## src/rtl/pipeline_pkg.sv

```systemverilog
`default_nettype none
// +----------------------------------------------------------------------------+
// | Module   : pipeline_pkg                                                    |
// | Purpose  : Shared types and constants for the pipeline hazard controller. |
// | Revision : 1.0                                                            |
// +----------------------------------------------------------------------------+
package pipeline_pkg;

  localparam int ADDR_WIDTH = 5;
  localparam logic [ADDR_WIDTH-1:0] ZERO_REG = '0;

  typedef struct packed {
    logic                  valid;
    logic [ADDR_WIDTH-1:0] addr;
  } inflight_entry_t;

  // Register 0 is hardwired zero, so it can never match a pending write.
  function automatic logic entry_matches(input inflight_entry_t entry,
                                         input logic [ADDR_WIDTH-1:0] reg_addr);
    return entry.valid && (entry.addr == reg_addr) && (reg_addr != ZERO_REG);
  endfunction

endpackage : pipeline_pkg
`default_nettype wire

```

## src/rtl/inflight_window.sv

```systemverilog
`default_nettype none
// +----------------------------------------------------------------------------+
// | Module   : inflight_window                                                 |
// | Purpose  : Shift register of destination registers from execute through  |
// |            writeback, with combinational hit lookups and a pending mask.  |
// | Revision : 1.0                                                            |
// +----------------------------------------------------------------------------+
module inflight_window
  import pipeline_pkg::*;
#(
  parameter int DEPTH = 3
) (
  input  logic                       clock,
  input  logic                       reset,
  input  inflight_entry_t            entry_in,
  input  logic [ADDR_WIDTH-1:0]      rs,
  input  logic [ADDR_WIDTH-1:0]      rt,
  output logic                       hit_rs,
  output logic                       hit_rt,
  output logic [2**ADDR_WIDTH-1:0]   pending_mask
);

  inflight_entry_t  r_entries [DEPTH];
  logic [DEPTH-1:0] w_match_rs;
  logic [DEPTH-1:0] w_match_rt;

  // The window advances every cycle regardless of stall, so it always drains.
  always_ff @(posedge clock) begin
    if (reset) begin
      for (int i = 0; i < DEPTH; i++) begin
        r_entries[i] <= '0;
      end
    end else begin
      r_entries[0] <= entry_in;
      for (int i = 1; i < DEPTH; i++) begin
        r_entries[i] <= r_entries[i-1];
      end
    end
  end

  for (genvar i = 0; i < DEPTH; i++) begin : g_hit
    assign w_match_rs[i] = entry_matches(r_entries[i], rs);
    assign w_match_rt[i] = entry_matches(r_entries[i], rt);
  end

  assign hit_rs = |w_match_rs;
  assign hit_rt = |w_match_rt;

  for (genvar r = 0; r < 2**ADDR_WIDTH; r++) begin : g_mask
    logic [DEPTH-1:0] w_match;
    for (genvar i = 0; i < DEPTH; i++) begin : g_entry
      assign w_match[i] = entry_matches(r_entries[i], ADDR_WIDTH'(r));
    end
    assign pending_mask[r] = |w_match;
  end

endmodule : inflight_window
`default_nettype wire

```

## src/rtl/hazard_controller.sv

```systemverilog
`default_nettype none
// +----------------------------------------------------------------------------+
// | Module   : hazard_controller                                               |
// | Purpose  : RAW hazard detection, stall/bubble/flush scheduling and a      |
// |            saturating stall-cycle counter for the five-stage pipeline.   |
// | Revision : 1.0                                                            |
// +----------------------------------------------------------------------------+
module hazard_controller #(
  parameter int ADDR_WIDTH  = pipeline_pkg::ADDR_WIDTH,
  parameter int DEPTH       = 3,
  parameter int COUNT_WIDTH = 16
) (
  input  logic                      clock,
  input  logic                      reset,
  input  logic                      decode_valid,
  input  logic [ADDR_WIDTH-1:0]     decode_rs,
  input  logic [ADDR_WIDTH-1:0]     decode_rt,
  input  logic [ADDR_WIDTH-1:0]     decode_rd,
  input  logic                      decode_uses_rs,
  input  logic                      decode_uses_rt,
  input  logic                      decode_writes,
  input  logic                      flush,
  output logic                      stall,
  output logic                      bubble,
  output logic [2**ADDR_WIDTH-1:0]  pending_mask,
  output logic [COUNT_WIDTH-1:0]    stall_count
);
  import pipeline_pkg::*;

  inflight_entry_t          w_entry_in;
  logic                     w_hit_rs;
  logic                     w_hit_rt;
  logic                     w_hazard;
  logic                     w_issue;
  logic [COUNT_WIDTH-1:0]   r_stall_count;

  // The decode instruction's own write is not in the window yet, so an
  // instruction with rd == rs only sees older producers.
  inflight_window #(
    .DEPTH        (DEPTH)
  ) u_window (
    .clock        (clock),
    .reset        (reset),
    .entry_in     (w_entry_in),
    .rs           (decode_rs),
    .rt           (decode_rt),
    .hit_rs       (w_hit_rs),
    .hit_rt       (w_hit_rt),
    .pending_mask (pending_mask)
  );

  assign w_hazard = (decode_uses_rs & w_hit_rs) | (decode_uses_rt & w_hit_rt);

  // Flush wins over stall: the killed instruction must not hold the front end.
  assign stall   = decode_valid & w_hazard & ~flush;
  assign w_issue = decode_valid & ~stall & ~flush;
  assign bubble  = ~w_issue;

  assign w_entry_in.valid = w_issue & decode_writes & (decode_rd != ZERO_REG);
  assign w_entry_in.addr  = decode_rd;

  always_ff @(posedge clock) begin
    if (reset) begin
      r_stall_count <= '0;
    end else if (stall && (r_stall_count != '1)) begin
      r_stall_count <= r_stall_count + 1'b1;
    end
  end

  assign stall_count = r_stall_count;

endmodule : hazard_controller
`default_nettype wire

```

## config.mk

```make
export PLATFORM = asap7
export DESIGN_NAME = hazard_controller
export DESIGN_NICKNAME = d
export VERILOG_FILES = /design/src/rtl/pipeline_pkg.sv /design/src/rtl/inflight_window.sv /design/src/rtl/hazard_controller.sv
export SDC_FILE = /design/constraint.sdc
export NUM_CORES = 1
export LEC_CHECK = 0
export ABC_AREA = 1
export BUFFER_PORTS_ARGS = -buffer_cell BUFx3_ASAP7_75t_R
export CELL_PAD_IN_SITES_DETAIL_PLACEMENT = 0
export CELL_PAD_IN_SITES_GLOBAL_PLACEMENT = 1
export CORE_MARGIN = 1.5
export CORE_UTILIZATION = 46
export CORNER = TC
export CTS_BUF_LIST = BUFx4_ASAP7_75t_R BUFx8_ASAP7_75t_R
export DETAILED_ROUTE_END_ITERATION = 10
export PLACE_DENSITY = 0.94
export SKIP_LAST_GASP = 1
export SYNTH_ARGS = -nofsm -noshare
export SYNTH_HDL_FRONTEND = slang
export SYNTH_SLANG_ARGS = --single-unit
```

## constraint.sdc

```tcl
# times in ps, capacitances in fF
create_clock -name clock -period 360 [get_ports clock]
set_clock_uncertainty 5 [all_clocks]
set_input_delay 72 -clock clock [delete_from_list [all_inputs] [get_ports clock]]
set_output_delay 72 -clock clock [all_outputs]
set_load 5 [all_outputs]
```

==> results.sh, run 1 <==
export IMPL_instances_no_fill=576
export IMPL_syn_to_final_growth_pct=16.19
export IMPL_outcome="finished, violations left"
export IMPL_hold_viol_final=0
export IMPL_peakVddDrop_mv=2.344
export IMPL_cts_max_path_buffers=2
export IMPL_setup_viol=20
export IMPL_finalCritPeriodShare=1.022
export IMPL_synthCells=441
export IMPL_start_util=0.4727
export IMPL_worstMarginPinSlew_ps=137.8
export IMPL_pre_cts_ws_ps=31.08
export IMPL_ys_seq_elements=34
export IMPL_drc=0
export IMPL_postRouteWirelength_mm=1.302
export IMPL_grt_pass1_vias=4192
export IMPL_m4_wirelength_um=151
export IMPL_ant_nets=0
export IMPL_die_h_um=13.76
export IMPL_final_common_cell="BUFx3"
export IMPL_grt_pass1_wl_mm=2.081
export IMPL_cts_tree="built"
export IMPL_crit_type="reg2out"
export IMPL_cts_sinks=34
export IMPL_wl_m3_um=663
export IMPL_worst_path_max_fanout=16
export IMPL_gp_congestion=0.5648
export IMPL_n_antenna_cell=0
export IMPL_critPathArrivalTime_ps=291
export IMPL_timing_final_ws_setup_ps=-7.974
export IMPL_root_buffer="BUFx4"
export IMPL_core_area_um2=112.6
export IMPL_layout_common_cells="91 x BUFx3, 81 x AND5x1, 39 x NOR2x1, 34 x OR3x1, 29 x XOR2x2"
export IMPL_cts_htree_levels=2
export IMPL_max_cap_violations=0
export IMPL_violations="setup timing"
export IMPL_dr_pass1_iters=4
export IMPL_finalNetCount=519
export IMPL_wl_m2_um=433
export IMPL_die_area_um2=189.2
export IMPL_yosys_cell_types_count=32
export IMPL_grt_remaining_overflow=0
export IMPL_die_x_um=13.76
export IMPL_report_final_slew_viol_count=0
export IMPL_dp_cells=557
export IMPL_relSlewSlack=0.5693
export IMPL_grt_usage=0.08093
export IMPL_holdBufCountCts=0
export IMPL_first_iter_violations=116
export IMPL_end_kind="output port"
export IMPL_rsz0062_at_grt="true"
export IMPL_placementRows=39
export IMPL_viasPerCell=7.993
export IMPL_synth_ff_type="DFFHQNx1"
export IMPL_async_flop_share=0
export IMPL_syn_num_nets=463
export IMPL_io_pins=72
export IMPL_num_vias=4604
export IMPL_yosys_warnings=2
export IMPL_p_leak_nw=62.46
export IMPL_cp_data_required_time_ps=283
export IMPL_drive_gt1_frac=0.3896
export IMPL_synth_area_um2=53.22
export IMPL_final_min_clock_period_ps=368.0
export IMPL_dp_hpwl_um=935.7
export IMPL_routedWlPerCell_um=2.260
export IMPL_avgSynthCellArea_um2=0.1207
export IMPL_max_freq_mhz=2718
export IMPL_cts_made_buffers=5
export IMPL_portBuffers=70
export IMPL_clkTransAtPathRegs_ps=21
export IMPL_hp_class="in2reg"
export IMPL_yosysSeqAreaShare=0.1863
export IMPL_power_density_nw_per_um2=4082
export IMPL_clock_latency_ps=55
export IMPL_grt_max_degree=35
export IMPL_worst_setup_path_start_kind="flop"
## cells in the mapped netlist (3+ instances only)
| cell type | instances | share of area |
|---|---|---|
| BUFx6f | 7 | 0.019 |
| BUFx2 | 34 | 0.047 |
| NOR2x1 | 40 | 0.066 |
| AOI21x1 | 18 | 0.039 |
| OA21x2 | 4 | 0.0077 |
| AND5x1 | 81 | 0.18 |
| AND3x1 | 17 | 0.028 |
| NAND2x2 | 3 | 0.0082 |
| INVx2 | 3 | 0.0033 |
| BUFx3 | 5 | 0.0082 |
| XNOR2x1 | 4 | 0.013 |
| OR3x1 | 34 | 0.056 |
| AND4x1 | 8 | 0.015 |
| NAND3x1 | 17 | 0.051 |
| OAI21x1 | 18 | 0.039 |
| AND2x2 | 8 | 0.013 |
| DFFHQNx1 | 34 | 0.19 |
| XOR2x2 | 29 | 0.087 |
| XNOR2x2 | 9 | 0.027 |
| NAND2x1 | 13 | 0.021 |
| INVx1 | 38 | 0.031 |
## worst max-delay path: stages (launching register included)
cell and delay (ps):
DFFHQNx2 77, INVx1 60, AND5x1 52, OR3x1 20
BUFx3 24
## area by class of cell
class | instances | area, um^2
multi-input cells | 314 | 37.60
clock buffers | 7 | 0.7873
fillers | 596 | 50.75
repair buffers | 97 | 8.835
flip-flops and latches | 34 | 10.02
tie cells | 1 | 0.04374
well taps | 78 | 2.274
clock inverters | 1 | 0.05832
inverters | 44 | 2.216
## through the flow
stage | hold slack [ps] | utilization | cell area (um^2) | setup TNS, ps | total power, W
final | 27.75 | 0.5492 | 61.83 | -96.72 | 0.0002524
after global routing | 26.89 | 0.5492 | 61.83 | -270.2 | 0.0002579
after CTS | 29.94 | 0.5431 | 61.15 | -110.8 | 0.0002507
after detailed placement | 55.32 | 0.5211 | 58.67 | 0 | 0.0001741
after global placement | 54.09 | 0.5211 | 58.67 | 0 | 0.0001733
after floorplan | 52.66 | - | 53.22 | 0 | 0.0001638
## state kept, by name, summed over array words and instances (netlist names)
register and count:
stall_count 16, u_window.r_entries 18
## where the power goes
group	internal [W]	switching, W	leakage, nW	total [W]
combinational	0.0000249	0.0000328	53.6	0.0000577
clock	0.0000399	0.0000373	1.01	0.0000772
sequential	0.000113	0.00000417	7.89	0.000118
## worst paths after layout
path / from / endpoint / slack, ps / depth (start not counted)
setup / recovery: u_window.r_entries[0][13] / pending_mask[6] / -8 / 4
hold reg to reg: u_window.r_entries[0][11] / u_window.r_entries[0][17] / 55 / 1
setup reg to reg: stall_count[1] / stall_count[7] / 38 / 9
hold / removal: decode_rd[4] / u_window.r_entries[0][4] / 28 / 3
## repair_timing
action	4_1_cts	5_1_grt
pin swaps	12	3
endpoints found under the setup margin	33	33
setup buffers	8	3
gates resized for setup	21	13
gates cloned	0	0
## logic make-up after synthesis
kind of cell / synth area share
compound gates: 0.09096
other cells: 0.0008219
buf+inv: 0.1227
xor+xnor: 0.1277
flops: 0.1863
simple gates: 0.4715
## routing by layer
metal | part of all wire | track usage | vias to the layer above
M3 | 0.51 | 0.1696 | 430
M7 | 0 | 0 | -
M2 | 0.33 | 0.1757 | 2404
M5 | 0.041 | 0.02170 | 0
M4 | 0.12 | 0.02462 | 63
M1 | - | - | 1707
M6 | 0 | 0 | 0
Note: power is estimated with default switching activity, not from simulation.
==> run 2: changes to the inputs <==
--- a/config.mk
+++ b/config.mk
@@ -7,3 +7,2 @@
 export LEC_CHECK = 0
-export ABC_AREA = 1
 export BUFFER_PORTS_ARGS = -buffer_cell BUFx3_ASAP7_75t_R
@@ -12,3 +11,3 @@
 export CORE_MARGIN = 1.5
-export CORE_UTILIZATION = 46
+export CORE_UTILIZATION = 43
 export CORNER = TC
@@ -16,3 +15,3 @@
 export DETAILED_ROUTE_END_ITERATION = 10
-export PLACE_DENSITY = 0.94
+export PLACE_DENSITY = 0.92
 export SKIP_LAST_GASP = 1
==> constraint.sdc (replaced) <==
# times in ps, capacitances in fF
create_clock -name clock -period 360 [get_ports clock]
set_clock_uncertainty 5 [all_clocks]
set_input_delay 90 -clock clock [delete_from_list [all_inputs] [get_ports clock]]
set_output_delay 90 -clock clock [all_outputs]
set_load 5 [all_outputs]
==> run 2 against run 1 <==
  * The flow still finishes with violations (setup timing)
  * Final cell count down 9.9%
  * Die area down 17%
  * Fmax down 13%
  * Sequential share of layout area up 1.4 points
  * Synthesized cell count down 26%
  * Utilization up 9.5 points
  * Total power down 2.4%
  * Final area down 9.1%
  * Via count down 19%
  * Worst hold slack better by 12 ps
  * Combinational power down 6.4%
  * Setup slack worse by 53 ps
  * Largest cell class unchanged
==> results.sh, run 2 <==
export IMPL_outcome="finished, violations left"
export IMPL_violations="setup timing"
export IMPL_layout_common_cells="104 x BUFx3, 34 x DFFHQNx1, 32 x BUFx6f, 30 x AO21x1"
export IMPL_placementRows=34
export IMPL_pwr_share_seq=0.470
export IMPL_gp_congestion=0.5817
export IMPL_setup_viol=33
export IMPL_critPathArrivalTime_ps=326
export IMPL_crit_chain="XNOR2x2, OR3x1, OR4x1, AND3x1, OAI21x1, AND3x4, BUFx6f"
export IMPL_syn_num_nets=348
export IMPL_p_leak_nw=67.16
export IMPL_pwr_share_clk=0.311
export IMPL_max_freq_mhz=2375
export IMPL_cts_htree_levels=2
export IMPL_clkTransAtPathRegs_ps=23
export IMPL_start_util=0.4489
export IMPL_wl_m3_um=510
export IMPL_grt_usage=0.07735
export IMPL_r2r_slack_ps=20
export IMPL_die_x_um=12.54
export IMPL_report_final_slew_viol_count=0
export IMPL_switching_share=0.2786
export IMPL_hp_class="in2reg"
export IMPL_min_to="u_window.r_entries[0][5]"
export IMPL_die_h_um=12.54
export IMPL_synthCells=326
export IMPL_hp_start="decode_writes"
export IMPL_dp_hpwl_um=816.3
export IMPL_netSwitchingPower_w=0.00006863
export IMPL_synthTopCellsByCount="35 x NOR2x1, 34 x DFFHQNx1, 34 x INVx1"
export IMPL_async_flop_share=0
export IMPL_portBuffers=70
export IMPL_yosys_cell_types_count=37
export IMPL_internal_power_w=0.0001776
export IMPL_pwr_share_comb=0.219
export IMPL_r2r_start="u_window.r_entries[0][9]"
export IMPL_synth_area_leaders="DFFHQNx1 25%, NOR2x1 7.8%, AO21x1 6.7%"
export IMPL_fin_util=0.6442
export IMPL_worstReg2RegEnd="stall_count[7]"
export IMPL_worstMarginPinSlew_ps=79.28
export IMPL_yosysSeqAreaShare=0.2532
export IMPL_synth_most_common_cell="NOR2x1"
export IMPL_dr_pass1_iters=4
export IMPL_grt_max_degree=20
export IMPL_peakVddDrop_mv=1.683
export IMPL_grt_remaining_overflow=0
export IMPL_n_antenna_cell=0
export IMPL_cts_max_path_buffers=2
export IMPL_core_area_um2=87.25
export IMPL_synth_top_area_cell="DFFHQNx1"
export IMPL_tns_ps=-690.5
export IMPL_largest_register_ffs=18
export IMPL_final_min_clock_period_ps=421.1
export IMPL_io_pins=72
export IMPL_rsz0062_at_grt="true"
export IMPL_max_cap_violations=0
export IMPL_cpPeakStageDelay_ps=67
export IMPL_cts_made_buffers=5
export IMPL_synthDominantCellAreaShare=0.2532
export IMPL_syn_to_final_growth_pct=43.52
export IMPL_die_area_um2=157.3
export IMPL_finalCritPeriodShare=1.170
export IMPL_cts_tree="built"
export IMPL_finalNetCount=472
export IMPL_num_vias=3719
export IMPL_relSlewSlack=0.7522
export IMPL_timing_final_ws_setup_ps=-61.14
export IMPL_drc=0
export IMPL_worstRegToRegCells=8
export IMPL_clock_latency_ps=56
export IMPL_worst_setup_path_start_kind="flop"
export IMPL_hold_depth=2
export IMPL_synth_ff_type="DFFHQNx1"
export IMPL_power_density_nw_per_um2=4382
export IMPL_routedWlPerCell_um=2.048
export IMPL_first_iter_violations=67
export IMPL_worst_path_max_fanout=3
export IMPL_slowest_stage="DFFHQNx1"
export IMPL_hold_viol_final=0
export IMPL_avgSynthCellArea_um2=0.1201
export IMPL_ant_nets=0
export IMPL_root_buffer="BUFx4"
export IMPL_final_common_cell="BUFx3"
export IMPL_yosys_warnings=2
export IMPL_postRouteWirelength_mm=1.063
export IMPL_end_kind="output port"
export IMPL_cp_data_required_time_ps=265
export IMPL_wl_m2_um=401
export IMPL_viasPerCell=7.166
export IMPL_crit_type="reg2out"
export IMPL_m4_wirelength_um=111
export IMPL_drive_gt1_frac=0.5610
export IMPL_synth_area_um2=39.16
export IMPL_grt_pass1_vias=3344
export IMPL_top_register="u_window.r_entries"
export IMPL_cts_sinks=34
export IMPL_grt_pass1_wl_mm=1.631
export IMPL_ys_seq_elements=34
## run 2: what timing repair did
item	CTS	global route
setup buffers	15	11
gates cloned	0	0
pin swaps	10	18
gates resized for setup	53	50
hold buffers	0	0
endpoints found under the setup margin	33	33
## run 2: area by class of cell
class	count	area [um^2]
Clock buffer	6	0.6853
Clock inverter	2	0.1458
Fill cell	458	31.04
Inverter	34	1.735
Multi-Input combinational cell	237	27.82
Sequential cell	34	9.914
Tap cell	68	1.983
Tie cell	1	0.04374
Timing Repair Buffer	137	13.88
## run 2: power by group through the flow
| stage | sequential, W | clock [W] | combinational, W |
|---|---|---|---|
| after CTS | 0.000116 | 0.0000766 | 0.0000494 |
| after global routing | 0.000116 | 0.0000794 | 0.0000558 |
| after detailed placement | 0.000120 | 0 | 0.0000445 |
| after global placement | 0.000120 | 0 | 0.0000440 |
| final | 0.000116 | 0.0000767 | 0.0000540 |
| after floorplan | 0.000119 | 0 | 0.0000304 |
## run 2: worst max path at each step
stage / startpoint / slack (ps) / to
finish: u_window.r_entries[0][9] / -61 / stall
global route: u_window.r_entries[0][4] / -69 / stall
CTS: u_window.r_entries[0][4] / -62 / stall
detailed placement: decode_rs[4] / -45 / stall
global placement: decode_rs[4] / -43 / stall
floorplan: decode_rs[4] / -11 / bubble
## run 2: cell families after synthesis
kind of cell | Yosys count | share of synthesized area
compound gates | 78 | 0.2398
flops | 34 | 0.2532
buf+inv | 54 | 0.08377
simple gates | 136 | 0.3261
xor+xnor | 23 | 0.09605
other cells | 1 | 0.001117
## run 2: per-layer routing
layer | GRT usage | vias to the layer above | part of all wire
M7 | 0 | - | 0
M4 | 0.01949 | 66 | 0.10
M2 | 0.1787 | 1933 | 0.38
M3 | 0.1546 | 296 | 0.48
M1 | - | 1424 | -
M6 | 0 | 0 | 0
M5 | 0.02104 | 0 | 0.039
## run 2: through the flow
step / cells / hold WS, ps / total power (W) / instance area [um^2] / setup WS (ps)
6_report: 519 / 40.11 / 0.0002463 / 56.21 / -61.14
5_1_grt: 519 / 38.31 / 0.0002510 / 56.21 / -68.91
4_1_cts: 512 / 40.37 / 0.0002417 / 53.77 / -61.88
3_5_place_dp: 491 / 60.25 / 0.0001649 / 49.95 / -45.25
3_3_place_gp: 491 / 60.48 / 0.0001644 / 49.95 / -42.78
2_1_floorplan: 326 / 49.67 / 0.0001489 / 39.29 / -10.71
## run 2: critical path: cells and delay by family (launching register included)
kind	cells	cell delay, ps
simple gates	4	121
flops	1	67
xor+xnor	1	41
compound gates	1	20
buf+inv	1	19
